File: src/rtl/uart_pkg.sv
`default_nettype none
// ============================================================================
//  Module      : uart_pkg
//  Description : Shared types and constants for the UART transmit scheduler.
//                Holds the transmit sequencer state encoding and the byte
//                width used on every data path of the scheduler.
//  Revision    : 1.0  initial release
// ============================================================================
package uart_pkg;

    // Width of one UART payload byte.
    localparam int UART_BYTE_W = 8;

    // Transmit sequencer states.
    typedef enum logic [1:0] {
        IDLE  = 2'd0,
        START = 2'd1,
        WAIT  = 2'd2,
        GAP   = 2'd3
    } uart_tx_state_e;

endpackage : uart_pkg
`default_nettype wire

File: src/rtl/uart_byte_fifo.sv
`default_nettype none
// ============================================================================
//  Module      : uart_byte_fifo
//  Description : Synchronous single-clock FIFO for the UART transmit path.
//                Pushes into a full FIFO and pops from an empty FIFO are
//                ignored. The head entry is visible combinationally on
//                data_o. Pointers wrap modulo DEPTH, so DEPTH must be a
//                power of two and at least 2.
//  Ports       : clk, rst      clock, asynchronous active-high reset
//                push_i/data_i write request and byte
//                pop_i         read request (head is on data_o)
//                count_o       occupancy, 0..DEPTH
//                empty_o/full_o status flags
//  Revision    : 1.0  initial release
// ============================================================================
module uart_byte_fifo #(
    parameter int DEPTH = 8,
    parameter int WIDTH = 8
) (
    input  logic                     clk,
    input  logic                     rst,
    input  logic                     push_i,
    input  logic [WIDTH-1:0]         data_i,
    input  logic                     pop_i,
    output logic [WIDTH-1:0]         data_o,
    output logic [$clog2(DEPTH):0]   count_o,
    output logic                     empty_o,
    output logic                     full_o
);

    localparam int AW = $clog2(DEPTH);
    localparam int CW = AW + 1;
    localparam logic [CW-1:0] c_full_count = CW'(DEPTH);

    logic [WIDTH-1:0] mem_q [DEPTH];
    logic [AW-1:0]    wr_ptr_q, wr_ptr_d;
    logic [AW-1:0]    rd_ptr_q, rd_ptr_d;
    logic [CW-1:0]    count_q,  count_d;

    logic w_push;
    logic w_pop;

    assign empty_o = (count_q == '0);
    assign full_o  = (count_q == c_full_count);
    assign count_o = count_q;
    assign data_o  = mem_q[rd_ptr_q];

    // Guard requests against overflow/underflow so the pointers never skew.
    assign w_push = push_i & ~full_o;
    assign w_pop  = pop_i  & ~empty_o;

    always_comb begin
        wr_ptr_d = wr_ptr_q;
        rd_ptr_d = rd_ptr_q;
        count_d  = count_q;
        if (w_push) begin
            wr_ptr_d = wr_ptr_q + AW'(1);
        end
        if (w_pop) begin
            rd_ptr_d = rd_ptr_q + AW'(1);
        end
        case ({w_push, w_pop})
            2'b10:   count_d = count_q + CW'(1);
            2'b01:   count_d = count_q - CW'(1);
            default: count_d = count_q;
        endcase
    end

    always_ff @(posedge clk or posedge rst) begin
        if (rst) begin
            wr_ptr_q <= '0;
            rd_ptr_q <= '0;
            count_q  <= '0;
        end else begin
            wr_ptr_q <= wr_ptr_d;
            rd_ptr_q <= rd_ptr_d;
            count_q  <= count_d;
        end
    end

    // Storage carries no reset: stale entries are unreachable once the
    // pointers and count are cleared.
    always_ff @(posedge clk) begin
        if (w_push) begin
            mem_q[wr_ptr_q] <= data_i;
        end
    end

endmodule : uart_byte_fifo
`default_nettype wire

File: src/rtl/uart_tx_scheduler.sv
`default_nettype none
// ============================================================================
//  Module      : uart_tx_scheduler
//  Description : Shares one UART transmitter between two byte requesters.
//                req0 (core store path) and req1 (debug/printf path) are
//                arbitrated round-robin into a byte FIFO. A four-state
//                sequencer pops each byte into tx_data, pulses tx_start for
//                one cycle, waits for tx_done (bounded by TIMEOUT) and then
//                inserts GAP_CYCLES idle cycles before the next frame.
//  Ports       : clk, rst              clock, asynchronous active-high reset
//                reqN_valid/data/ready requester handshakes (ready is the
//                                      combinational grant for this cycle)
//                tx_data/tx_start      byte and start pulse to transmitter
//                tx_done               frame complete from transmitter
//                irq_en, tx_idle_int   idle interrupt enable / level output
//                err_clr, err_timeout  sticky timeout error and its clear
//                fifo_count/empty/full FIFO status
//                tx_active             sequencer is not idle
//  Config      : `define UART_TX_SCHED_STATS_EN adds the 16-bit byte_count
//                output counting frames completed by tx_done.
//  Revision    : 1.0  initial release
// ============================================================================
module uart_tx_scheduler
    import uart_pkg::*;
#(
    parameter int DEPTH      = 8,
    parameter int GAP_CYCLES = 2,
    parameter int TIMEOUT    = 4096
) (
    input  logic                   clk,
    input  logic                   rst,
    input  logic                   req0_valid,
    input  logic [UART_BYTE_W-1:0] req0_data,
    output logic                   req0_ready,
    input  logic                   req1_valid,
    input  logic [UART_BYTE_W-1:0] req1_data,
    output logic                   req1_ready,
    output logic [UART_BYTE_W-1:0] tx_data,
    output logic                   tx_start,
    input  logic                   tx_done,
    input  logic                   irq_en,
    input  logic                   err_clr,
    output logic [$clog2(DEPTH):0] fifo_count,
    output logic                   fifo_empty,
    output logic                   fifo_full,
    output logic                   tx_active,
    output logic                   tx_idle_int,
`ifdef UART_TX_SCHED_STATS_EN
    output logic                   err_timeout,
    output logic [15:0]            byte_count
`else
    output logic                   err_timeout
`endif
);

    // Counter widths: the gap counter holds GAP_CYCLES (at least one bit
    // even when GAP_CYCLES is 0); the timeout counter holds TIMEOUT-1.
    localparam int GW = $clog2(GAP_CYCLES + 2);
    localparam int TW = $clog2(TIMEOUT + 1);
    localparam logic [GW-1:0] c_gap_load = GW'(GAP_CYCLES);
    localparam logic [TW-1:0] c_tmo_last = TW'(TIMEOUT - 1);

    // ------------------------------------------------------------------
    // Round-robin arbiter
    // ------------------------------------------------------------------
    logic                   rr_q, rr_d;       // 0: req0 wins next contention
    logic                   w_grant0;
    logic                   w_grant1;
    logic                   w_push;
    logic [UART_BYTE_W-1:0] w_push_data;

    // Grants look only at fifo_full, never at a same-cycle pop, so a full
    // FIFO always stalls both requesters for at least one cycle.
    always_comb begin
        w_grant0 = 1'b0;
        w_grant1 = 1'b0;
        rr_d     = rr_q;
        if (!fifo_full) begin
            if (req0_valid && req1_valid) begin
                if (rr_q == 1'b0) begin
                    w_grant0 = 1'b1;
                end else begin
                    w_grant1 = 1'b1;
                end
                // Priority only rotates when both actually competed.
                rr_d = ~rr_q;
            end else begin
                w_grant0 = req0_valid;
                w_grant1 = req1_valid;
            end
        end
    end

    assign req0_ready  = w_grant0;
    assign req1_ready  = w_grant1;
    assign w_push      = w_grant0 | w_grant1;
    assign w_push_data = w_grant0 ? req0_data : req1_data;

    // ------------------------------------------------------------------
    // Byte FIFO
    // ------------------------------------------------------------------
    logic                   w_pop;
    logic [UART_BYTE_W-1:0] w_head;

    uart_byte_fifo #(
        .DEPTH (DEPTH),
        .WIDTH (UART_BYTE_W)
    ) u_fifo (
        .clk     (clk),
        .rst     (rst),
        .push_i  (w_push),
        .data_i  (w_push_data),
        .pop_i   (w_pop),
        .data_o  (w_head),
        .count_o (fifo_count),
        .empty_o (fifo_empty),
        .full_o  (fifo_full)
    );

    // ------------------------------------------------------------------
    // Transmit sequencer
    // ------------------------------------------------------------------
    uart_tx_state_e         state_q, state_d;
    logic [GW-1:0]          gap_q, gap_d;
    logic [TW-1:0]          tmo_q, tmo_d;
    logic [UART_BYTE_W-1:0] tx_data_q, tx_data_d;
    logic                   err_q, err_d;
    logic                   w_done_acc;       // tx_done accepted in WAIT
    logic                   w_tmo_evt;        // WAIT ran out of cycles

    always_comb begin
        state_d    = state_q;
        gap_d      = gap_q;
        tmo_d      = tmo_q;
        tx_data_d  = tx_data_q;
        w_pop      = 1'b0;
        w_done_acc = 1'b0;
        w_tmo_evt  = 1'b0;

        case (state_q)
            IDLE: begin
                if (!fifo_empty) begin
                    w_pop     = 1'b1;
                    tx_data_d = w_head;
                    state_d   = START;
                end
            end
            START: begin
                tmo_d   = '0;
                state_d = WAIT;
            end
            WAIT: begin
                if (tx_done) begin
                    w_done_acc = 1'b1;
                end else if (tmo_q == c_tmo_last) begin
                    w_tmo_evt = 1'b1;
                end else begin
                    tmo_d = tmo_q + TW'(1);
                end
                // A timeout finishes the frame exactly like a done would.
                if (w_done_acc || w_tmo_evt) begin
                    if (GAP_CYCLES == 0) begin
                        state_d = IDLE;
                    end else begin
                        state_d = GAP;
                        gap_d   = c_gap_load;
                    end
                end
            end
            GAP: begin
                gap_d = gap_q - GW'(1);
                if (gap_q == GW'(1)) begin
                    state_d = IDLE;
                end
            end
            default: begin
                state_d = IDLE;
            end
        endcase
    end

    // A timeout in the same cycle as err_clr must leave the flag set.
    always_comb begin
        err_d = err_q;
        if (err_clr) begin
            err_d = 1'b0;
        end
        if (w_tmo_evt) begin
            err_d = 1'b1;
        end
    end

    always_ff @(posedge clk or posedge rst) begin
        if (rst) begin
            state_q   <= IDLE;
            gap_q     <= '0;
            tmo_q     <= '0;
            tx_data_q <= '0;
            err_q     <= 1'b0;
            rr_q      <= 1'b0;
        end else begin
            state_q   <= state_d;
            gap_q     <= gap_d;
            tmo_q     <= tmo_d;
            tx_data_q <= tx_data_d;
            err_q     <= err_d;
            rr_q      <= rr_d;
        end
    end

    // Outputs are decoded from registers only, so an asynchronous reset
    // drops tx_start without waiting for a clock edge.
    assign tx_data     = tx_data_q;
    assign tx_start    = (state_q == START);
    assign tx_active   = (state_q != IDLE);
    assign tx_idle_int = irq_en & fifo_empty & (state_q == IDLE);
    assign err_timeout = err_q;

`ifdef UART_TX_SCHED_STATS_EN
    // ------------------------------------------------------------------
    // Completed-frame counter; timeouts are not counted.
    // ------------------------------------------------------------------
    logic [15:0] byte_count_q, byte_count_d;

    always_comb begin
        byte_count_d = byte_count_q;
        if (w_done_acc) begin
            byte_count_d = byte_count_q + 16'd1;
        end
    end

    always_ff @(posedge clk or posedge rst) begin
        if (rst) begin
            byte_count_q <= '0;
        end else begin
            byte_count_q <= byte_count_d;
        end
    end

    assign byte_count = byte_count_q;
`endif

endmodule : uart_tx_scheduler
`default_nettype wire

File: config.mk
export PLATFORM = ihp-sg13g2
export DESIGN_NAME = uart_tx_scheduler
export DESIGN_NICKNAME = d
export VERILOG_FILES = /design/src/rtl/uart_pkg.sv /design/src/rtl/uart_byte_fifo.sv /design/src/rtl/uart_tx_scheduler.sv
export SDC_FILE = /design/constraint.sdc
export NUM_CORES = 1
export LEC_CHECK = 0
export ABC_AREA = 1
export BUFFER_PORTS_ARGS = -buffer_cell sg13g2_buf_2
export CAP_MARGIN = 20
export CORE_AREA = 25 25 146 149
export DETAILED_ROUTE_END_ITERATION = 12
export DIE_AREA = 0 0 171 174
export PLACE_DENSITY = 0.87
export SYNTH_ARGS = -nofsm -noshare
export SYNTH_HDL_FRONTEND = slang
export SYNTH_SLANG_ARGS = --single-unit
export TNS_END_PERCENT = 30
File: constraint.sdc
create_clock -name clk -period 3.6 [get_ports clk]
set_input_delay 0.54 -clock clk [delete_from_list [all_inputs] [get_ports clk]]
set_output_delay 0.54 -clock clk [all_outputs]
set_load 0.005 [all_outputs]
-- After elaboration in Yosys (flattened, before gate mapping)
Memory sizes are Yosys's and may differ from the RTL's. A register that Yosys moved wholly into a read port is not among the register bits.
Cells that the tools add are included.
- register bits after elaboration: 29
- memories kept: 1
- logic and storage cells: 79
- bits in writable memories: 64
- input bits: 23
- output and inout bits: 20
- memory list (name ; words ; width ; rd ports ; clocked after memory_dff ; wr ports ; line ; source):
    u_fifo.mem_q ; 8 ; 8 ; 1 ; 1 ; 1 ; uart_byte_fifo.sv:35 ; logic [WIDTH-1:0] mem_q [DEPTH];
- eq/ne operators: 13
- bitwise gates (word level): 8
- add/sub/neg operators: 6
- reduce and logical (&&, ||, !) cells: 14
- mux-type cells: 29
- operators by type and width (kind ; count):
    two-way mux 13 bit ; 2
    one-hot mux 13 bit (2 select lines) ; 1
    two-way mux 1 bit ; 18
    adder 13 x 1 -> 13 bit, second input constant ; 1
    equality test 13 x 12 -> 1 bit, second input constant ; 1
    inequality test 2 bit, second input constant ; 5
    nonzero test 2 bit ; 5
    two-way mux 2 bit ; 4
    two-way mux 8 bit ; 1
    one-hot mux 2 bit (4 select lines) ; 1
    one-hot mux 4 bit (2 select lines) ; 1
    adder 3 x 1 -> 3 bit, second input constant ; 2
    equality test 2 x 1 -> 1 bit, second input constant ; 3
    equality test 2 bit, second input constant ; 3
    AND reduction 2 bit ; 3
    AND reduction 3 bit ; 2
    adder 4 x 1 -> 4 bit, second input constant ; 1
    bitwise AND 1 bit ; 4
    equality test 4 bit, second input constant ; 1
    logical NOT 4 bit ; 1
    one-hot mux 2 bit (2 select lines) ; 1
    subtractor 4 x 1 -> 4 bit, second input constant ; 1
    NOT 1 bit ; 3
    logical NOT 2 bit ; 1
    4 further kinds ; 4

-- Depth between registers and ports, before layout
Gate-level depths: netlist (run 1).
- depth after elaboration: 7
- depth in mapped cells: 12

-- Cells and area by module
A second synthesis (run 1) with hierarchy kept.
- cells, all modules: 562
- area, all modules: 9019.1 um^2
- by module, submodules not included (module ; times used ; cells each ; area an instance (um^2)):
    uart_byte_fifo ; 1 ; 382 ; 6319.3
    uart_tx_scheduler ; 1 ; 180 ; 2699.8

-- Worst setup path after synthesis (run 1)
No wires, ideal clock.
- kind: input to register
- start point: in req1_valid
- end point: mem u_fifo.mem_q[1][4]
- stages on the path: 11
- slack: 1.997 ns
- data arrival time: 1.475 ns
- path buffers: 2
- required time: 3.472 ns
- cells stage by stage: nand2_1 -> nand3_1 -> buf_8 -> inv_1 -> nor2_2 -> nor2_1 -> inv_1 -> nor3_2 -> buf_2 -> nand2_1 -> o21ai_1
- word-level cells in the longest chain between the ends: 7
- RTL lines (element ; line ; source):
    start: declaration ; uart_tx_scheduler.sv:35 ; input logic req1_valid,
    logical AND 1 bit (*) ; uart_tx_scheduler.sv:79 ; if (req0_valid && req1_valid) begin
    two-way mux 1 bit (*) ; uart_tx_scheduler.sv:79 ;
    two-way mux 1 bit (*) ; uart_tx_scheduler.sv:78 ; if (!fifo_full) begin
    via req0_ready ; uart_tx_scheduler.sv:34 ; output logic req0_ready,
    bitwise OR 1 bit ; uart_tx_scheduler.sv:96 ; assign w_push = w_grant0 | w_grant1;
    bitwise AND 1 bit ; uart_byte_fifo.sv:49 ; assign w_push = push_i & ~full_o;
    two-way mux 1 bit ; uart_byte_fifo.sv:84 ; if (w_push) begin
    two-way mux 1 bit (implied by the code) ; uart_byte_fifo.sv:85 ; mem_q[wr_ptr_q] <= data_i;
    end: declaration ; uart_byte_fifo.sv:35 ;
Mark *: on every way through the listed nets, which the timed path passes. The rest lies on a longest branch.

-- Worst setup path after layout (run 1)
- start point: reg u_fifo.count_q[0] (netlist: u_fifo.count_o[0])
- end point: mem u_fifo.mem_q[6][7]
- word-level cells in the longest chain between the ends: 6
- RTL lines (element ; line ; source):
    start: declaration ; uart_byte_fifo.sv:38 ; logic [CW-1:0] count_q, count_d;
    start signal: assignment ; uart_byte_fifo.sv:77 ; count_q <= count_d;
    equality test 4 bit (*) ; uart_byte_fifo.sv:44 ; assign full_o = (count_q == c_full_count);
    two-way mux 1 bit ; uart_tx_scheduler.sv:78 ;
    bitwise OR 1 bit ; uart_tx_scheduler.sv:96 ;
    bitwise AND 1 bit ; uart_byte_fifo.sv:49 ;
    two-way mux 1 bit ; uart_byte_fifo.sv:84 ;
    two-way mux 1 bit (implied by the code) ; uart_byte_fifo.sv:85 ;
Every way passes the cells marked *; elsewhere a longest branch is shown, timed or not.

==> report_table.html, run 1 <==
<table>
<tr><th>Metric</th><th>Value</th></tr>
<tr><th colspan="2">Worst setup path</th></tr>
<tr><td>Required time at the endpoint of the critical path</td><td>3820 ps</td></tr>
<tr><td>Launch instance of the worst register-to-register path</td><td>u_fifo.count_o[0]$_DFFE_PP0P_</td></tr>
<tr><td>Sort of element at the end of the critical path</td><td>flop</td></tr>
<tr><td>CP startpoint kind</td><td>flop</td></tr>
<tr><td>Arrival time worst endpoint</td><td>2080 ps</td></tr>
<tr><td>Critical path start-end classification</td><td>flop to flop</td></tr>
<tr><td>FF-to-FF path depth</td><td>9</td></tr>
<tr><td>Reg-to-reg setup timing slack</td><td>1730 ps</td></tr>
<tr><td>Crit path max fanout</td><td>8</td></tr>
<tr><td>R2r endpoint</td><td>u_fifo.mem_q[6][7]$_DFFE_PP_</td></tr>
<tr><th colspan="2">Hold path</th></tr>
<tr><td>Class of the worst hold path</td><td>flop to flop</td></tr>
<tr><td>Hold-critical path depth</td><td>1</td></tr>
<tr><td>Hold path endpoint</td><td>u_fifo.wr_ptr_q[0]$_DFFE_PP0P_</td></tr>
<tr><td>Worst hold path startpoint</td><td>u_fifo.wr_ptr_q[0]$_DFFE_PP0P_</td></tr>
<tr><th colspan="2">Power and ir drop</th></tr>
<tr><td>Int Pwr</td><td>0.00307 W</td></tr>
<tr><td>Logic pwr share</td><td>28.2%</td></tr>
<tr><td>Switching power as a share of total power</td><td>27.1%</td></tr>
<tr><td>Highest ir drop seen on vdd</td><td>6.04 mV</td></tr>
<tr><td>Power density over the cells</td><td>409 nW/µm²</td></tr>
<tr><td>Clock network fraction of total power</td><td>14.7%</td></tr>
<tr><td>Switching component of the power</td><td>0.00114 W</td></tr>
<tr><td>Sequential power share</td><td>57.2%</td></tr>
<tr><td>Leakage</td><td>333 nW</td></tr>
<tr><th colspan="2">Placement</th></tr>
<tr><td>Placement-stage worst setup slack</td><td>1500 ps</td></tr>
<tr><td>Routability-driven placement congestion ratio</td><td>0.483</td></tr>
<tr><td>PortBufs</td><td>42</td></tr>
<tr><td>HPWL after DPL</td><td>12.4 mm</td></tr>
<tr><th colspan="2">Global routing</th></tr>
<tr><td>GRT Residual Overflow</td><td>0</td></tr>
<tr><td>Total GRT Usage</td><td>7.48%</td></tr>
<tr><td>Vias in the first global route</td><td>3966</td></tr>
<tr><td>Number of antenna violations at the first check in global routing</td><td>0</td></tr>
<tr><td>Wire length of the first global-routing pass</td><td>25.7 mm</td></tr>
<tr><td>Largest net degree at the start of global routing</td><td>17</td></tr>
<tr><th colspan="2">Drt</th></tr>
<tr><td>Remaining routing DRC violations</td><td>0</td></tr>
<tr><td>Routed Antenna Nets</td><td>0</td></tr>
<tr><td>Final Routed Wirelength</td><td>16.0 mm</td></tr>
<tr><td>Initial drt markers</td><td>337</td></tr>
<tr><td>Routed via count divided by cell count</td><td>5.91</td></tr>
<tr><td>Via total after detailed routing</td><td>3892</td></tr>
<tr><td>DR pass1 iterations</td><td>4</td></tr>
<tr><td>Detailed-route wire length per cell</td><td>24.4 µm</td></tr>
<tr><th colspan="2">STA</th></tr>
<tr><td>Timing-limited maximum frequency</td><td>535 MHz</td></tr>
<tr><td>Slew margin rel.</td><td>68.2%</td></tr>
<tr><td>Largest clock skew in the final design</td><td>7.05 ps</td></tr>
<tr><td>Max-slew violations</td><td>0</td></tr>
<tr><td>Final Setup Violations</td><td>0</td></tr>
<tr><td>Min cycle time layout</td><td>1870 ps</td></tr>
<tr><td>Worst slew pin tran</td><td>797 ps</td></tr>
<tr><td>WHS</td><td>296 ps</td></tr>
<tr><td>Final hold viol count</td><td>0</td></tr>
<tr><td>Setup Total Neg Slack</td><td>0 ps</td></tr>
<tr><td>Final critical-path setup slack</td><td>1730 ps</td></tr>
<tr><td>Pins over their fanout limit</td><td>1</td></tr>
<tr><td>Setup repair after global routing missed its margin</td><td>false</td></tr>
<tr><td>Final clock period utilization by the worst path</td><td>51.9%</td></tr>
<tr><th colspan="2">Logic synthesis</th></tr>
<tr><td>Ranking of synthesized cells by area</td><td>sg13g2_dfrbpq_1 54%, sg13g2_mux2_1 11%, sg13g2_nand2_1 4.7%</td></tr>
<tr><td>Post-synthesis register bit count</td><td>101</td></tr>
<tr><td>Sequential area share after synthesis</td><td>53.9%</td></tr>
<tr><td>Fraction of synthesized cell area taken by the top area cell type</td><td>53.9%</td></tr>
<tr><td>Syn_area_per_cell</td><td>17.3 µm²</td></tr>
<tr><td>Synth Warn #</td><td>1</td></tr>
<tr><td>Most used standard cell by instance count after synthesis</td><td>sg13g2_dfrbpq_1</td></tr>
<tr><td>Distinct cells, synth</td><td>27</td></tr>
<tr><td>Post-synthesis instance total</td><td>531</td></tr>
<tr><td>Mapped Area</td><td>9190 µm²</td></tr>
<tr><td>Commonest cells in the netlist</td><td>101 x sg13g2_dfrbpq_1, 60 x sg13g2_inv_1, 59 x sg13g2_nand2_1, 56 x sg13g2_mux2_1, 45 x sg13g2_o21ai_1</td></tr>
<tr><td>Cell type contributing the most total cell area after synthesis</td><td>sg13g2_dfrbpq_1</td></tr>
<tr><td>Top flip-flop cell by instance count after synthesis</td><td>sg13g2_dfrbpq_1</td></tr>
<tr><th colspan="2">Clock network</th></tr>
<tr><td>Clock Pin Slew Worst Setup and Hold Paths</td><td>40 ps</td></tr>
<tr><td>Number of buffers on the longest clock path</td><td>2</td></tr>
<tr><td>Source-to-sink clock delay at the later pin of the worst-skew pair</td><td>340 ps</td></tr>
<tr><td>CTS H-tree lvls</td><td>4</td></tr>
<tr><td>Quantity of hold-fixing buffers added after cts</td><td>0</td></tr>
<tr><td>Number of resized instances in the post-cts repair step</td><td>0</td></tr>
<tr><td>Clock sink count</td><td>101</td></tr>
<tr><td>Inserted Clock Buffers</td><td>17</td></tr>
<tr><td>Buffer count from post-CTS setup fixing</td><td>0</td></tr>
<tr><td>Master cell of the clock root buffer</td><td>sg13g2_buf_4</td></tr>
<tr><td>TritonCTS clock tree</td><td>done</td></tr>
<tr><th colspan="2">Layout</th></tr>
<tr><td>Number of fill cells in the layout</td><td>632</td></tr>
<tr><td>Total Nets Final</td><td>672</td></tr>
<tr><td>Synthesis-to-finish area growth</td><td>12.3%</td></tr>
<tr><td>Final core utilization</td><td>70.8%</td></tr>
<tr><td>Count of antenna diodes in the layout</td><td>0</td></tr>
<tr><td>Share of cells above drive strength 1</td><td>13.5%</td></tr>
<tr><th colspan="2">Floorplanning</th></tr>
<tr><td>Starting utilization of the core area</td><td>63.0%</td></tr>
<tr><td>Number of standard-cell rows in the floorplan</td><td>32</td></tr>
<tr><td>Ports</td><td>43</td></tr>
<tr><td>Number of well taps</td><td>0</td></tr>
<tr><td>DIE HEIGHT</td><td>174 µm</td></tr>
<tr><td>Die extent in x</td><td>171 µm</td></tr>
<tr><td>Core box area</td><td>14600 µm²</td></tr>
<tr><td>Die footprint</td><td>29800 µm²</td></tr>
<tr><th colspan="2">Run status</th></tr>
<tr><td>Result of the run</td><td>finished, violations left</td></tr>
<tr><td>Violations in the final reports</td><td>max-fanout violations</td></tr>
<tr><th colspan="2">Job</th></tr>
<tr><td>Total of max-cap violations</td><td>0</td></tr>
</table>
==> placed cells by master (no fill, tap or decap) <==
| master | synthesis | layout |
|---|---|---|
| sg13g2_buf_4 | 3 | 1 |
| sg13g2_xor2_1 | 1 | 1 |
| sg13g2_o21ai_1 | 45 | 45 |
| sg13g2_tiehi | 1 | 64 |
| sg13g2_inv_1 | 60 | 71 |
| sg13g2_buf_1 | 21 | 29 |
| sg13g2_nand2_2 | 23 | 23 |
| sg13g2_mux2_1 | 56 | 56 |
| sg13g2_nand3_1 | 41 | 41 |
| sg13g2_buf_8 | 5 | 16 |
| sg13g2_nor2_2 | 1 | 1 |
| sg13g2_xnor2_1 | 11 | 11 |
| sg13g2_nand2_1 | 59 | 59 |
| sg13g2_buf_2 | 5 | 42 |
| sg13g2_nor3_1 | 15 | 15 |
| sg13g2_nand4_1 | 2 | 2 |
| sg13g2_inv_2 | 2 | 2 |
| sg13g2_nor3_2 | 4 | 4 |
| sg13g2_nor2_1 | 29 | 29 |
| sg13g2_a21oi_1 | 35 | 35 |
| sg13g2_and2_1 | 1 | 1 |
| sg13g2_a221oi_1 | 1 | 1 |
| sg13g2_a22oi_1 | 4 | 4 |
| sg13g2_dfrbpq_1 | 101 | 101 |
| sg13g2_nand3b_1 | 1 | 1 |
| sg13g2_nor2b_1 | 3 | 3 |
==> state kept, by name, indices dropped and copies added (netlist names) <==
signal	count
tx_data	8
u_fifo.wr_ptr_q	3
u_fifo.count_o	4
state_q	2
err_timeout	1
tmo_q	13
u_fifo.rd_ptr_q	3
u_fifo.mem_q	64
gap_q	2
rr_q	1
==> metal layers <==
layer | wire length (µm) | global-route usage (%) | vias up
Metal1 | - | - | 2007
Metal2 | 9150 | 20.5 | 1767
Metal3 | 6230 | 10.4 | 118
Metal4 | 643 | 0.119 | 0
Metal5 | 0 | 0 | -
==> layout make-up <==
cell class | instances | area (µm²) | share of cell area [%]
clock buffers | 17 | 392 | 3.80
clock inverters | 11 | 59.9 | 0.580
inverters | 62 | 341 | 3.31
multi-input cells | 332 | 3520 | 34.1
flip-flops and latches | 101 | 4950 | 48.0
tie cells | 64 | 464 | 4.50
repair buffers | 71 | 591 | 5.73
==> how the worst max path moves through the flow <==
stage	slack, ps	end	from
floorplan	2000	u_fifo.mem_q[1][4]$_DFFE_PP_	req1_valid
global placement	1620	u_fifo.mem_q[6][3]$_DFFE_PP_	req1_valid
CTS	1750	u_fifo.mem_q[4][6]$_DFFE_PP_	u_fifo.count_o[0]$_DFFE_PP0P_
global route	1530	u_fifo.mem_q[4][6]$_DFFE_PP_	u_fifo.count_o[0]$_DFFE_PP0P_
finish	1730	u_fifo.mem_q[6][7]$_DFFE_PP_	u_fifo.count_o[0]$_DFFE_PP0P_
detailed placement	1500	u_fifo.mem_q[4][6]$_DFFE_PP_	req1_valid
==> through the flow <==
step	power, W	instances	area (µm²)
after floorplan	0.00327	594	9650
after global placement	0.00350	630	9860
after detailed placement	0.00359	630	9860
after CTS	0.00422	658	10300
after global routing	0.00444	658	10300
final	0.00422	658	10300
==> kinds of logic (layout without fill, tap and decap cells) <==
kind of cell    after synthesis  count (layout)  synth area share (%)
simple gates                179             179                  16.8
other cells                   1              64                0.0790
mux                          56              56                  11.1
compound gates               85              85                  8.53
xor+xnor                     12              12                  1.90
buf+inv                      97             161                  7.78
flops                       101             101                  53.9
==> power by group through the flow <==
| stage | Combinational (W) | Sequential [W] | Clock, W |
|---|---|---|---|
| floorplan | 0.000928 | 0.00234 | 0 |
| finish | 0.00119 | 0.00241 | 0.000618 |
| CTS | 0.00119 | 0.00241 | 0.000624 |
| global route | 0.00133 | 0.00244 | 0.000668 |
| detailed placement | 0.00117 | 0.00242 | 0 |
| global placement | 0.00110 | 0.00240 | 0 |
==> worst max-delay path, stage by stage (launching register included) <==
cell and delay (ps):
sg13g2_dfrbpq_1 230, sg13g2_nor3_1 100, sg13g2_nand2_2 60, sg13g2_nand3_1 100
sg13g2_inv_1 80, sg13g2_nor2_2 80, sg13g2_inv_1 50, sg13g2_nand2_1 100
sg13g2_nor3_1 630, sg13g2_mux2_1 300
No activity file was read; power rests on OpenSTA's default activity.
==> inputs of run 2 (changes only) <==
--- a/config.mk
+++ b/config.mk
@@ -5,13 +5,13 @@
 export SDC_FILE = /design/constraint.sdc
 export NUM_CORES = 1
 export LEC_CHECK = 0
-export ABC_AREA = 1
+export ABC_AREA = 0
 export BUFFER_PORTS_ARGS = -buffer_cell sg13g2_buf_2
 export CAP_MARGIN = 20
-export CORE_AREA = 25 25 146 149
+export CORE_AREA = 25 25 150 153
 export DETAILED_ROUTE_END_ITERATION = 12
-export DIE_AREA = 0 0 171 174
-export PLACE_DENSITY = 0.87
+export DIE_AREA = 0 0 175 178
+export PLACE_DENSITY = 0.81
 export SYNTH_ARGS = -nofsm -noshare
 export SYNTH_HDL_FRONTEND = slang
 export SYNTH_SLANG_ARGS = --single-unit
==> constraint.sdc (replaced) <==
create_clock -name clk -period 1.9 [get_ports clk]
set_input_delay 0.285 -clock clk [delete_from_list [all_inputs] [get_ports clk]]
set_output_delay 0.285 -clock clk [all_outputs]
set_load 0.005 [all_outputs]
==> report_table.html, run 2 <==
<table>
<tr><th>Metric</th><th>Value</th></tr>
<tr><th colspan="2">Drt</th></tr>
<tr><td>Via total after detailed routing</td><td>3253 (was 3892)</td></tr>
<tr><td>DR pass1 iterations</td><td>4 (unchanged)</td></tr>
<tr><td>DR top layer</td><td>Metal4 (unchanged)</td></tr>
<tr><td>Length of routed Metal4 wiring</td><td>213 µm (was 643 µm)</td></tr>
<tr><td>Initial drt markers</td><td>200 (was 337)</td></tr>
<tr><td>Final Routed Wirelength</td><td>13.9 mm (was 16.0 mm)</td></tr>
<tr><td>Remaining routing DRC violations</td><td>0 (unchanged)</td></tr>
<tr><td>Detailed-route wire length per cell</td><td>25.8 µm (was 24.4 µm)</td></tr>
<tr><td>Metal2 Routed Length</td><td>7.76 mm (was 9.15 mm)</td></tr>
<tr><td>Sum of Metal3 wire segment lengths after detailed routing</td><td>5.89 mm (was 6.23 mm)</td></tr>
<tr><td>Routed via count divided by cell count</td><td>6.06 (was 5.91)</td></tr>
<tr><td>Routed Antenna Nets</td><td>0 (unchanged)</td></tr>
<tr><th colspan="2">Floorplanning</th></tr>
<tr><td>Starting utilization of the core area</td><td>58.4% (was 63.0%)</td></tr>
<tr><td>Core box area</td><td>15500 µm² (was 14600 µm²)</td></tr>
<tr><td>Number of well taps</td><td>0 (unchanged)</td></tr>
<tr><td>Ports</td><td>43 (unchanged)</td></tr>
<tr><td>Number of standard-cell rows in the floorplan</td><td>33 (was 32)</td></tr>
<tr><td>Die extent in x</td><td>175 µm (was 171 µm)</td></tr>
<tr><td>Die footprint</td><td>31200 µm² (was 29800 µm²)</td></tr>
<tr><td>DIE HEIGHT</td><td>178 µm (was 174 µm)</td></tr>
<tr><th colspan="2">Logic synthesis</th></tr>
<tr><td>Complex-gate fraction of the synthesized area</td><td>5.87% (was 8.53%)</td></tr>
<tr><td>Main combinational cell family by area after synthesis</td><td>multiplexers (was simple AND/OR/NAND/NOR gates)</td></tr>
<tr><td>Sequential area share after synthesis</td><td>54.6% (was 53.9%)</td></tr>
<tr><td>Mapped Area</td><td>9060 µm² (was 9190 µm²)</td></tr>
<tr><td>Fraction of synthesized cell area taken by the top area cell type</td><td>54.6% (was 53.9%)</td></tr>
<tr><td>Most used standard cell by instance count after synthesis</td><td>sg13g2_dfrbpq_1 (unchanged)</td></tr>
<tr><td>Basic-gate share of the synthesized area counting and, or, nand and nor cells</td><td>10.3% (was 16.8%)</td></tr>
<tr><td>Synth Warn #</td><td>1 (unchanged)</td></tr>
<tr><td>Distinct cells, synth</td><td>35 (was 27)</td></tr>
<tr><td>Commonest cells in the netlist</td><td>101 x sg13g2_dfrbpq_1, 76 x sg13g2_mux2_1, 30 x sg13g2_a21oi_1, 22 x sg13g2_nor2_1, 20 x sg13g2_o21ai_1 (was 101 x sg13g2_dfrbpq_1, 60 x sg13g2_inv_1, 59 x sg13g2_nand2_1, 56 x sg13g2_mux2_1, 45 x sg13g2_o21ai_1)</td></tr>
<tr><td>Share of cell area taken by muxes after synthesis</td><td>21.9% (was 11.1%)</td></tr>
<tr><td>Post-synthesis instance total</td><td>422 (was 531)</td></tr>
<tr><td>Cell type contributing the most total cell area after synthesis</td><td>sg13g2_dfrbpq_1 (unchanged)</td></tr>
<tr><td>Share of the synthesized netlist area taken by xor and xnor gates</td><td>1.60% (was 1.90%)</td></tr>
<tr><td>Post-synthesis register bit count</td><td>101 (unchanged)</td></tr>
<tr><td>Ranking of synthesized cells by area</td><td>sg13g2_dfrbpq_1 55%, sg13g2_mux2_1 15%, sg13g2_mux4_1 6.7% (was sg13g2_dfrbpq_1 54%, sg13g2_mux2_1 11%, sg13g2_nand2_1 4.7%)</td></tr>
<tr><td>Syn_area_per_cell</td><td>21.5 µm² (was 17.3 µm²)</td></tr>
<tr><td>Top flip-flop cell by instance count after synthesis</td><td>sg13g2_dfrbpq_1 (unchanged)</td></tr>
<tr><th colspan="2">Worst setup path</th></tr>
<tr><td>Crit path max fanout</td><td>8 (unchanged)</td></tr>
<tr><td>CP startpoint kind</td><td>flop (unchanged)</td></tr>
<tr><td>Required time at the endpoint of the critical path</td><td>1620 ps (was 3820 ps)</td></tr>
<tr><td>Arrival time worst endpoint</td><td>1370 ps (was 2080 ps)</td></tr>
<tr><td>Critical path start-end classification</td><td>flop to output port (was flop to flop)</td></tr>
<tr><td>Sort of element at the end of the critical path</td><td>output port (was flop)</td></tr>
<tr><th colspan="2">STA</th></tr>
<tr><td>Max-slew violations</td><td>0 (unchanged)</td></tr>
<tr><td>Setup repair after global routing missed its margin</td><td>false (unchanged)</td></tr>
<tr><td>Worst slew pin tran</td><td>613 ps (was 797 ps)</td></tr>
<tr><td>Pins over their fanout limit</td><td>1 (unchanged)</td></tr>
<tr><td>Largest clock skew in the final design</td><td>6.71 ps (was 7.05 ps)</td></tr>
<tr><td>Min cycle time layout</td><td>1660 ps</td></tr>
<tr><td>Slew margin rel.</td><td>75.6% (was 68.2%)</td></tr>
<tr><td>Timing-limited maximum frequency</td><td>603 MHz</td></tr>
<tr><td>Final Setup Violations</td><td>0 (unchanged)</td></tr>
<tr><td>Final hold viol count</td><td>0 (unchanged)</td></tr>
<tr><td>Final critical-path setup slack</td><td>242 ps (was 1730 ps)</td></tr>
<tr><td>Final clock period utilization by the worst path</td><td>87.2%</td></tr>
<tr><td>Setup Total Neg Slack</td><td>0 ps (unchanged)</td></tr>
<tr><th colspan="2">Layout</th></tr>
<tr><td>Total Nets Final</td><td>551 (was 672)</td></tr>
<tr><td>Share of cells above drive strength 1</td><td>12.3% (was 13.5%)</td></tr>
<tr><td>Final core utilization</td><td>65.1% (was 70.8%)</td></tr>
<tr><td>Commonest non-fill, non-tap cell in the layout</td><td>sg13g2_dfrbpq_1 (unchanged)</td></tr>
<tr><td>Count of antenna diodes in the layout</td><td>0 (unchanged)</td></tr>
<tr><td>Flip-flop count of the largest register, all copies and words added</td><td>64 (unchanged)</td></tr>
<tr><td>Highest-count cells in the layout ignoring fill and taps</td><td>101 x sg13g2_dfrbpq_1, 76 x sg13g2_mux2_1, 64 x sg13g2_tiehi, 44 x sg13g2_buf_2 (was 101 x sg13g2_dfrbpq_1, 71 x sg13g2_inv_1, 64 x sg13g2_tiehi, 59 x sg13g2_nand2_1, 56 x sg13g2_mux2_1)</td></tr>
<tr><td>Number of fill cells in the layout</td><td>706 (was 632)</td></tr>
<tr><td>Area used by multi-input combinational logic</td><td>3600 µm² (was 3520 µm²)</td></tr>
<tr><td>Top register by number of flip-flops</td><td>u_fifo.mem_q (unchanged)</td></tr>
<tr><td>Synthesis-to-finish area growth</td><td>11.5% (was 12.3%)</td></tr>
<tr><td>Post-layout instance count excluding filler cells</td><td>537 (was 658)</td></tr>
<tr><td>Register area</td><td>4950 µm² (unchanged)</td></tr>
<tr><th colspan="2">Clock network</th></tr>
<tr><td>Buffer count from post-CTS setup fixing</td><td>0 (unchanged)</td></tr>
<tr><td>Master cell of the clock root buffer</td><td>sg13g2_buf_4 (unchanged)</td></tr>
<tr><td>Inserted Clock Buffers</td><td>17 (unchanged)</td></tr>
<tr><td>Number of resized instances in the post-cts repair step</td><td>0 (unchanged)</td></tr>
<tr><td>Quantity of hold-fixing buffers added after cts</td><td>0 (unchanged)</td></tr>
<tr><td>CTS H-tree lvls</td><td>4 (unchanged)</td></tr>
<tr><td>Clock Pin Slew Worst Setup and Hold Paths</td><td>40 ps (about the same)</td></tr>
<tr><td>Source-to-sink clock delay at the later pin of the worst-skew pair</td><td>340 ps (about the same)</td></tr>
<tr><td>Clock sink count</td><td>101 (unchanged)</td></tr>
<tr><td>TritonCTS clock tree</td><td>done (unchanged)</td></tr>
<tr><td>Number of buffers on the longest clock path</td><td>2 (unchanged)</td></tr>
<tr><th colspan="2">Global routing</th></tr>
<tr><td>GRT Residual Overflow</td><td>0 (unchanged)</td></tr>
<tr><td>Vias in the first global route</td><td>3394 (was 3966)</td></tr>
<tr><td>Total GRT Usage</td><td>6.25% (was 7.48%)</td></tr>
<tr><td>Number of antenna violations at the first check in global routing</td><td>0 (unchanged)</td></tr>
<tr><td>Wire length of the first global-routing pass</td><td>22.3 mm (was 25.7 mm)</td></tr>
<tr><td>Largest net degree at the start of global routing</td><td>17 (unchanged)</td></tr>
<tr><th colspan="2">Power and ir drop</th></tr>
<tr><td>Power density over the cells</td><td>783 nW/µm² (was 409 nW/µm²)</td></tr>
<tr><td>Leakage</td><td>406 nW (was 333 nW)</td></tr>
<tr><td>Highest ir drop seen on vdd</td><td>9.43 mV (was 6.04 mV)</td></tr>
<tr><th colspan="2">Placement</th></tr>
<tr><td>Cell count after placement</td><td>509 (was 630)</td></tr>
<tr><td>PortBufs</td><td>42 (unchanged)</td></tr>
<tr><td>Placement-stage worst setup slack</td><td>231 ps (was 1500 ps)</td></tr>
<tr><td>Routability-driven placement congestion ratio</td><td>0.497 (was 0.483)</td></tr>
<tr><td>HPWL after DPL</td><td>10.7 mm (was 12.4 mm)</td></tr>
<tr><th colspan="2">Run status</th></tr>
<tr><td>Violations in the final reports</td><td>max-fanout violations (unchanged)</td></tr>
<tr><td>Result of the run</td><td>finished, violations left (unchanged)</td></tr>
<tr><th colspan="2">Hold path</th></tr>
<tr><td>Class of the worst hold path</td><td>primary input to flop (was flop to flop)</td></tr>
<tr><th colspan="2">Job</th></tr>
<tr><td>Total of max-cap violations</td><td>0 (unchanged)</td></tr>
</table>
[run 2: cell types whose count changed in the layout (fill, tap and decap cells not counted), moves of 5 or more]
| cell | previous run | this run |
|---|---|---|
| sg13g2_mux4_1 | 0 | 16 |
| sg13g2_nor3_1 | 15 | 10 |
| sg13g2_nor2b_1 | 3 | 12 |
| sg13g2_nand2_1 | 59 | 18 |
| sg13g2_nand3_1 | 41 | 13 |
| sg13g2_or2_1 | 0 | 5 |
| sg13g2_nor2_1 | 29 | 22 |
| sg13g2_inv_1 | 71 | 30 |
| sg13g2_a21oi_1 | 35 | 30 |
| sg13g2_o21ai_1 | 45 | 20 |
| sg13g2_mux2_1 | 56 | 76 |
| sg13g2_buf_1 | 29 | 19 |
| sg13g2_nand2_2 | 23 | 0 |
[run 2: power breakdown]
| part | internal (W) | switching [W] | total (W) |
|---|---|---|---|
| Combinational | 0.00129 | 0.000827 | 0.00212 |
| Sequential | 0.00419 | 0.000441 | 0.00463 |
| Clock | 0.000653 | 0.000516 | 0.00117 |
| Total | 0.00613 | 0.00178 | 0.00791 |
[run 2: worst max-delay path, stage by stage, from the launching register on]
cell             delay [ps]
sg13g2_dfrbpq_1         270
sg13g2_nor3_2           100
sg13g2_a221oi_1         210
sg13g2_buf_1            300
sg13g2_buf_2            150
[run 2: worst paths after layout]
check	start	to	slack [ps]	cells past startpoint
max	u_fifo.count_o[2]$_DFFE_PP0P_	req0_ready	240	4
min	err_clr	err_timeout$_DFFE_PP0P_	100	2
max reg2reg	u_fifo.count_o[2]$_DFFE_PP0P_	u_fifo.mem_q[2][6]$_DFFE_PP_	330	5
min reg2reg	u_fifo.rd_ptr_q[2]$_DFFE_PP0P_	u_fifo.rd_ptr_q[2]$_DFFE_PP0P_	300	1
max in group asynchronous	rst	u_fifo.wr_ptr_q[1]$_DFFE_PP0P_	1150	4
min in group asynchronous	rst	tmo_q[3]$_DFFE_PP0P_	250	2
[run 2: through the flow]
| step | total power (W) | hold WS [ps] | area [µm²] |
|---|---|---|---|
| floorplan | 0.00631 | 268 | 9520 |
| global placement | 0.00670 | 279 | 9650 |
| detailed placement | 0.00679 | 287 | 9650 |
| CTS | 0.00796 | 86.0 | 10100 |
| global route | 0.00831 | 76.8 | 10100 |
| finish | 0.00791 | 101 | 10100 |
[run 2: final cells by class]
class	count	share of cell area (%)
clock inverter	11	0.593
clock buffer	17	3.88
tie	64	4.60
sequential	101	49.0
inverter	19	1.02
multi-input combinational	262	35.6
timing repair buffer	63	5.32
[run 2: layer usage]
layer | track usage [%] | vias up
Metal4 | 0 | 0
Metal1 | - | 1723
Metal5 | 0 | -
Metal2 | 16.5 | 1485
Metal3 | 9.33 | 45
[run 2: cell families (layout without fill, tap and decap cells)]
| group | Yosys count | count (layout) |
|---|---|---|
| xor gates and xnor gates | 10 | 10 |
| AOI/OAI and AO/OA | 56 | 56 |
| DFF | 101 | 101 |
| other | 1 | 64 |
| muxes | 92 | 92 |
| buffers and inverters | 58 | 110 |
| and+or+nand+nor | 104 | 104 |
==> inputs of run 3 (changes only) <==
--- a/config.mk
+++ b/config.mk
@@ -11,6 +11,7 @@
 export CORE_AREA = 25 25 150 153
 export DETAILED_ROUTE_END_ITERATION = 12
 export DIE_AREA = 0 0 175 178
+export GPL_TIMING_DRIVEN = 0
 export PLACE_DENSITY = 0.81
 export SYNTH_ARGS = -nofsm -noshare
 export SYNTH_HDL_FRONTEND = slang
==> report_table.html, run 3 (same netlist as run 2, synthesis figures left out) <==
<table>
<tr><th>Metric</th><th>Value</th></tr>
<tr><th colspan="2">Global routing</th></tr>
<tr><td>Number of antenna violations at the first check in global routing</td><td>0 (unchanged)</td></tr>
<tr><td>Vias in the first global route</td><td>3719 (was 3394)</td></tr>
<tr><td>Grt Metal4 use</td><td>0% (unchanged)</td></tr>
<tr><td>Total GRT Usage</td><td>7.11% (was 6.25%)</td></tr>
<tr><td>Wire length of the first global-routing pass</td><td>25.2 mm (was 22.3 mm)</td></tr>
<tr><td>Metal3 GRT Util</td><td>10.0% (was 9.33%)</td></tr>
<tr><td>Largest net degree at the start of global routing</td><td>17 (unchanged)</td></tr>
<tr><td>Metal2 Use GR</td><td>19.6% (was 16.5%)</td></tr>
<tr><td>GRT Residual Overflow</td><td>0 (unchanged)</td></tr>
<tr><td>Busiest grt layer</td><td>Metal2 (unchanged)</td></tr>
<tr><th colspan="2">Drt</th></tr>
<tr><td>Via total after detailed routing</td><td>3474 (was 3253)</td></tr>
<tr><td>Initial drt markers</td><td>214 (was 200)</td></tr>
<tr><td>Routed Antenna Nets</td><td>0 (unchanged)</td></tr>
<tr><td>Routed via count divided by cell count</td><td>6.05 (was 6.06)</td></tr>
<tr><td>Final Routed Wirelength</td><td>15.7 mm (was 13.9 mm)</td></tr>
<tr><td>Remaining routing DRC violations</td><td>0 (unchanged)</td></tr>
<tr><td>Detailed-route wire length per cell</td><td>27.3 µm (was 25.8 µm)</td></tr>
<tr><td>DR pass1 iterations</td><td>4 (unchanged)</td></tr>
<tr><th colspan="2">Worst setup path</th></tr>
<tr><td>Reg-to-reg setup timing slack</td><td>250 ps (was 330 ps)</td></tr>
<tr><td>Critical path cell sequence</td><td>buf_2 &gt; buf_1 &gt; a221oi_1 &gt; buf_4 &gt; buf_1 &gt; buf_2 (was nor3_2 &gt; a221oi_1 &gt; buf_1 &gt; buf_2)</td></tr>
<tr><td>Critical path start-end classification</td><td>flop to output port (unchanged)</td></tr>
<tr><td>Launch instance of the worst register-to-register path</td><td>u_fifo.rd_ptr_q[0]$_DFFE_PP0P_ (was u_fifo.count_o[2]$_DFFE_PP0P_)</td></tr>
<tr><td>Worst-path cell with the longest stage delay</td><td>sg13g2_buf_1 (unchanged)</td></tr>
<tr><td>R2r endpoint</td><td>tx_data[0]$_DFFE_PP0P_ (was u_fifo.mem_q[2][6]$_DFFE_PP_)</td></tr>
<tr><td>FF-to-FF path depth</td><td>7 (was 5)</td></tr>
<tr><td>Crit path max fanout</td><td>8 (unchanged)</td></tr>
<tr><td>Delay-heaviest family, CP</td><td>buffers and inverters (unchanged)</td></tr>
<tr><td>Arrival time worst endpoint</td><td>1480 ps (was 1370 ps)</td></tr>
<tr><td>Required time at the endpoint of the critical path</td><td>1620 ps (about the same)</td></tr>
<tr><td>CP startpoint kind</td><td>flop (unchanged)</td></tr>
<tr><td>Buf+Inv Stages, Crit Path</td><td>5 (was 2)</td></tr>
<tr><td>Sort of element at the end of the critical path</td><td>output port (unchanged)</td></tr>
<tr><td>Delay of the slowest critical-path stage</td><td>260 ps (was 300 ps)</td></tr>
<tr><th colspan="2">Floorplanning</th></tr>
<tr><td>Core box area</td><td>15500 µm² (unchanged)</td></tr>
<tr><td>Ports</td><td>43 (unchanged)</td></tr>
<tr><td>DIE HEIGHT</td><td>178 µm (unchanged)</td></tr>
<tr><td>Starting utilization of the core area</td><td>58.4% (unchanged)</td></tr>
<tr><td>Die extent in x</td><td>175 µm (unchanged)</td></tr>
<tr><td>Die footprint</td><td>31200 µm² (unchanged)</td></tr>
<tr><td>Number of well taps</td><td>0 (unchanged)</td></tr>
<tr><td>Number of standard-cell rows in the floorplan</td><td>33 (unchanged)</td></tr>
<tr><th colspan="2">STA</th></tr>
<tr><td>Max-slew violations</td><td>0 (unchanged)</td></tr>
<tr><td>Largest clock skew in the final design</td><td>4.95 ps (was 6.71 ps)</td></tr>
<tr><td>Setup repair after global routing missed its margin</td><td>false (unchanged)</td></tr>
<tr><td>Slew margin rel.</td><td>84.9% (was 75.6%)</td></tr>
<tr><td>Min cycle time layout</td><td>1760 ps (was 1660 ps)</td></tr>
<tr><td>Setup Total Neg Slack</td><td>0 ps (unchanged)</td></tr>
<tr><td>Final Setup Violations</td><td>0 (unchanged)</td></tr>
<tr><td>Pins over their fanout limit</td><td>1 (unchanged)</td></tr>
<tr><td>WHS</td><td>81.3 ps (was 101 ps)</td></tr>
<tr><td>Final clock period utilization by the worst path</td><td>92.8% (was 87.2%)</td></tr>
<tr><td>Final hold viol count</td><td>0 (unchanged)</td></tr>
<tr><td>Timing-limited maximum frequency</td><td>567 MHz (was 603 MHz)</td></tr>
<tr><td>Worst slew pin tran</td><td>380 ps (was 613 ps)</td></tr>
<tr><th colspan="2">Power and ir drop</th></tr>
<tr><td>Highest ir drop seen on vdd</td><td>66.9 mV (was 9.43 mV)</td></tr>
<tr><td>Power density over the cells</td><td>776 nW/µm² (was 783 nW/µm²)</td></tr>
<tr><td>Power Total</td><td>0.00814 W (was 0.00791 W)</td></tr>
<tr><td>Leakage</td><td>385 nW (was 406 nW)</td></tr>
<tr><th colspan="2">Clock network</th></tr>
<tr><td>Clock sink count</td><td>101 (unchanged)</td></tr>
<tr><td>Source-to-sink clock delay at the later pin of the worst-skew pair</td><td>340 ps (about the same)</td></tr>
<tr><td>Master cell of the clock root buffer</td><td>sg13g2_buf_4 (unchanged)</td></tr>
<tr><td>Clock Pin Slew Worst Setup and Hold Paths</td><td>40 ps (about the same)</td></tr>
<tr><td>TritonCTS clock tree</td><td>done (unchanged)</td></tr>
<tr><td>Number of buffers on the longest clock path</td><td>2 (unchanged)</td></tr>
<tr><td>CTS H-tree lvls</td><td>4 (unchanged)</td></tr>
<tr><td>Inserted Clock Buffers</td><td>17 (unchanged)</td></tr>
<tr><td>Buffer count from post-CTS setup fixing</td><td>0 (unchanged)</td></tr>
<tr><th colspan="2">Placement</th></tr>
<tr><td>PortBufs</td><td>42 (unchanged)</td></tr>
<tr><td>Routability-driven placement congestion ratio</td><td>0.498 (was 0.497)</td></tr>
<tr><td>Cell count after placement</td><td>546 (was 509)</td></tr>
<tr><td>HPWL after DPL</td><td>11.9 mm (was 10.7 mm)</td></tr>
<tr><th colspan="2">Run status</th></tr>
<tr><td>Violations in the final reports</td><td>max-fanout violations (unchanged)</td></tr>
<tr><td>Result of the run</td><td>finished, violations left (unchanged)</td></tr>
<tr><th colspan="2">Layout</th></tr>
<tr><td>Flip-flop count of the largest register, all copies and words added</td><td>64 (unchanged)</td></tr>
<tr><td>Share of cells above drive strength 1</td><td>16.4% (was 12.3%)</td></tr>
<tr><td>Highest-count cells in the layout ignoring fill and taps</td><td>101 x sg13g2_dfrbpq_1, 76 x sg13g2_mux2_1, 64 x sg13g2_tiehi, 61 x sg13g2_buf_2 (was 101 x sg13g2_dfrbpq_1, 76 x sg13g2_mux2_1, 64 x sg13g2_tiehi, 44 x sg13g2_buf_2)</td></tr>
<tr><td>Count of antenna diodes in the layout</td><td>0 (unchanged)</td></tr>
<tr><td>Number of fill cells in the layout</td><td>699 (was 706)</td></tr>
<tr><td>Top register by number of flip-flops</td><td>u_fifo.mem_q (unchanged)</td></tr>
<tr><td>Final core utilization</td><td>67.6% (was 65.1%)</td></tr>
<tr><td>Synthesis-to-finish area growth</td><td>15.8% (was 11.5%)</td></tr>
<tr><td>Post-layout instance count excluding filler cells</td><td>574 (was 537)</td></tr>
<tr><td>Commonest non-fill, non-tap cell in the layout</td><td>sg13g2_dfrbpq_1 (unchanged)</td></tr>
<tr><td>Total Nets Final</td><td>588 (was 551)</td></tr>
<tr><th colspan="2">Hold path</th></tr>
<tr><td>Worst hold path startpoint</td><td>err_clr (unchanged)</td></tr>
<tr><td>Class of the worst hold path</td><td>primary input to flop (unchanged)</td></tr>
<tr><td>Hold-critical path depth</td><td>2 (unchanged)</td></tr>
<tr><td>Hold path endpoint</td><td>err_timeout$_DFFE_PP0P_ (unchanged)</td></tr>
<tr><th colspan="2">Job</th></tr>
<tr><td>Total of max-cap violations</td><td>0 (unchanged)</td></tr>
</table>
[run 3: changes by cell type in the layout (fill, tap and decap cells not counted)]
| cell | before | now |
|---|---|---|
| sg13g2_buf_4 | 1 | 11 |
| sg13g2_buf_2 | 44 | 61 |
| sg13g2_buf_8 | 16 | 17 |
| sg13g2_buf_1 | 19 | 28 |
[run 3: cell type report]
class,instances,area [µm²],area share (%)
Sequential cell,101,4950,47.2
Multi-Input combinational cell,262,3600,34.3
Timing Repair Buffer,61,521,4.96
Tie cell,64,464,4.43
Buffer,39,405,3.86
Clock buffer,17,392,3.74
Inverter,19,103,0.986
Clock inverter,11,59.9,0.571
[run 3: worst register-to-register path, delay by kind of cell, from the launching register on]
kind                   cells  stage delay [ps]
buffers and inverters      4              870
flip-flops                 1              170
multiplexers               1              320
AO/OA/AOI/OAI              2              160
[run 3: worst max path at each step]
stage / start / to / cells past startpoint
floorplan: rst / err_timeout$_DFFE_PP0P_ / 1
global placement: rst / tx_data[6]$_DFFE_PP0P_ / 2
detailed placement: u_fifo.rd_ptr_q[0]$_DFFE_PP0P_ / tx_data[6]$_DFFE_PP0P_ / 7
CTS: u_fifo.count_o[3]$_DFFE_PP0P_ / req0_ready / 6
global route: u_fifo.count_o[3]$_DFFE_PP0P_ / req0_ready / 6
finish: u_fifo.count_o[3]$_DFFE_PP0P_ / req0_ready / 6
[run 3: metal layers]
metal,wire [µm],up-vias
Metal3,6360,57
Metal2,9040,1616
Metal1,-,1801
Metal5,0,-
Metal4,289,0
[run 3: where the power goes]
part / internal (W) / total [W] / switching, W
Clock: 0.000653 / 0.00118 / 0.000529
Sequential: 0.00418 / 0.00451 / 0.000329
Combinational: 0.00141 / 0.00244 / 0.00103
[run 3: timing repair]
item                       CTS  global route
gates resized for setup      0             1
setup endpoints to repair    0             3
hold buffers                 0             0
[run 3: through the flow]
step	area, µm²	worst slack [ps]
after global placement	9900	447
final	10500	137
after floorplan	9520	764
after detailed placement	10000	118
after CTS	10500	88.8
after global routing	10500	18.8
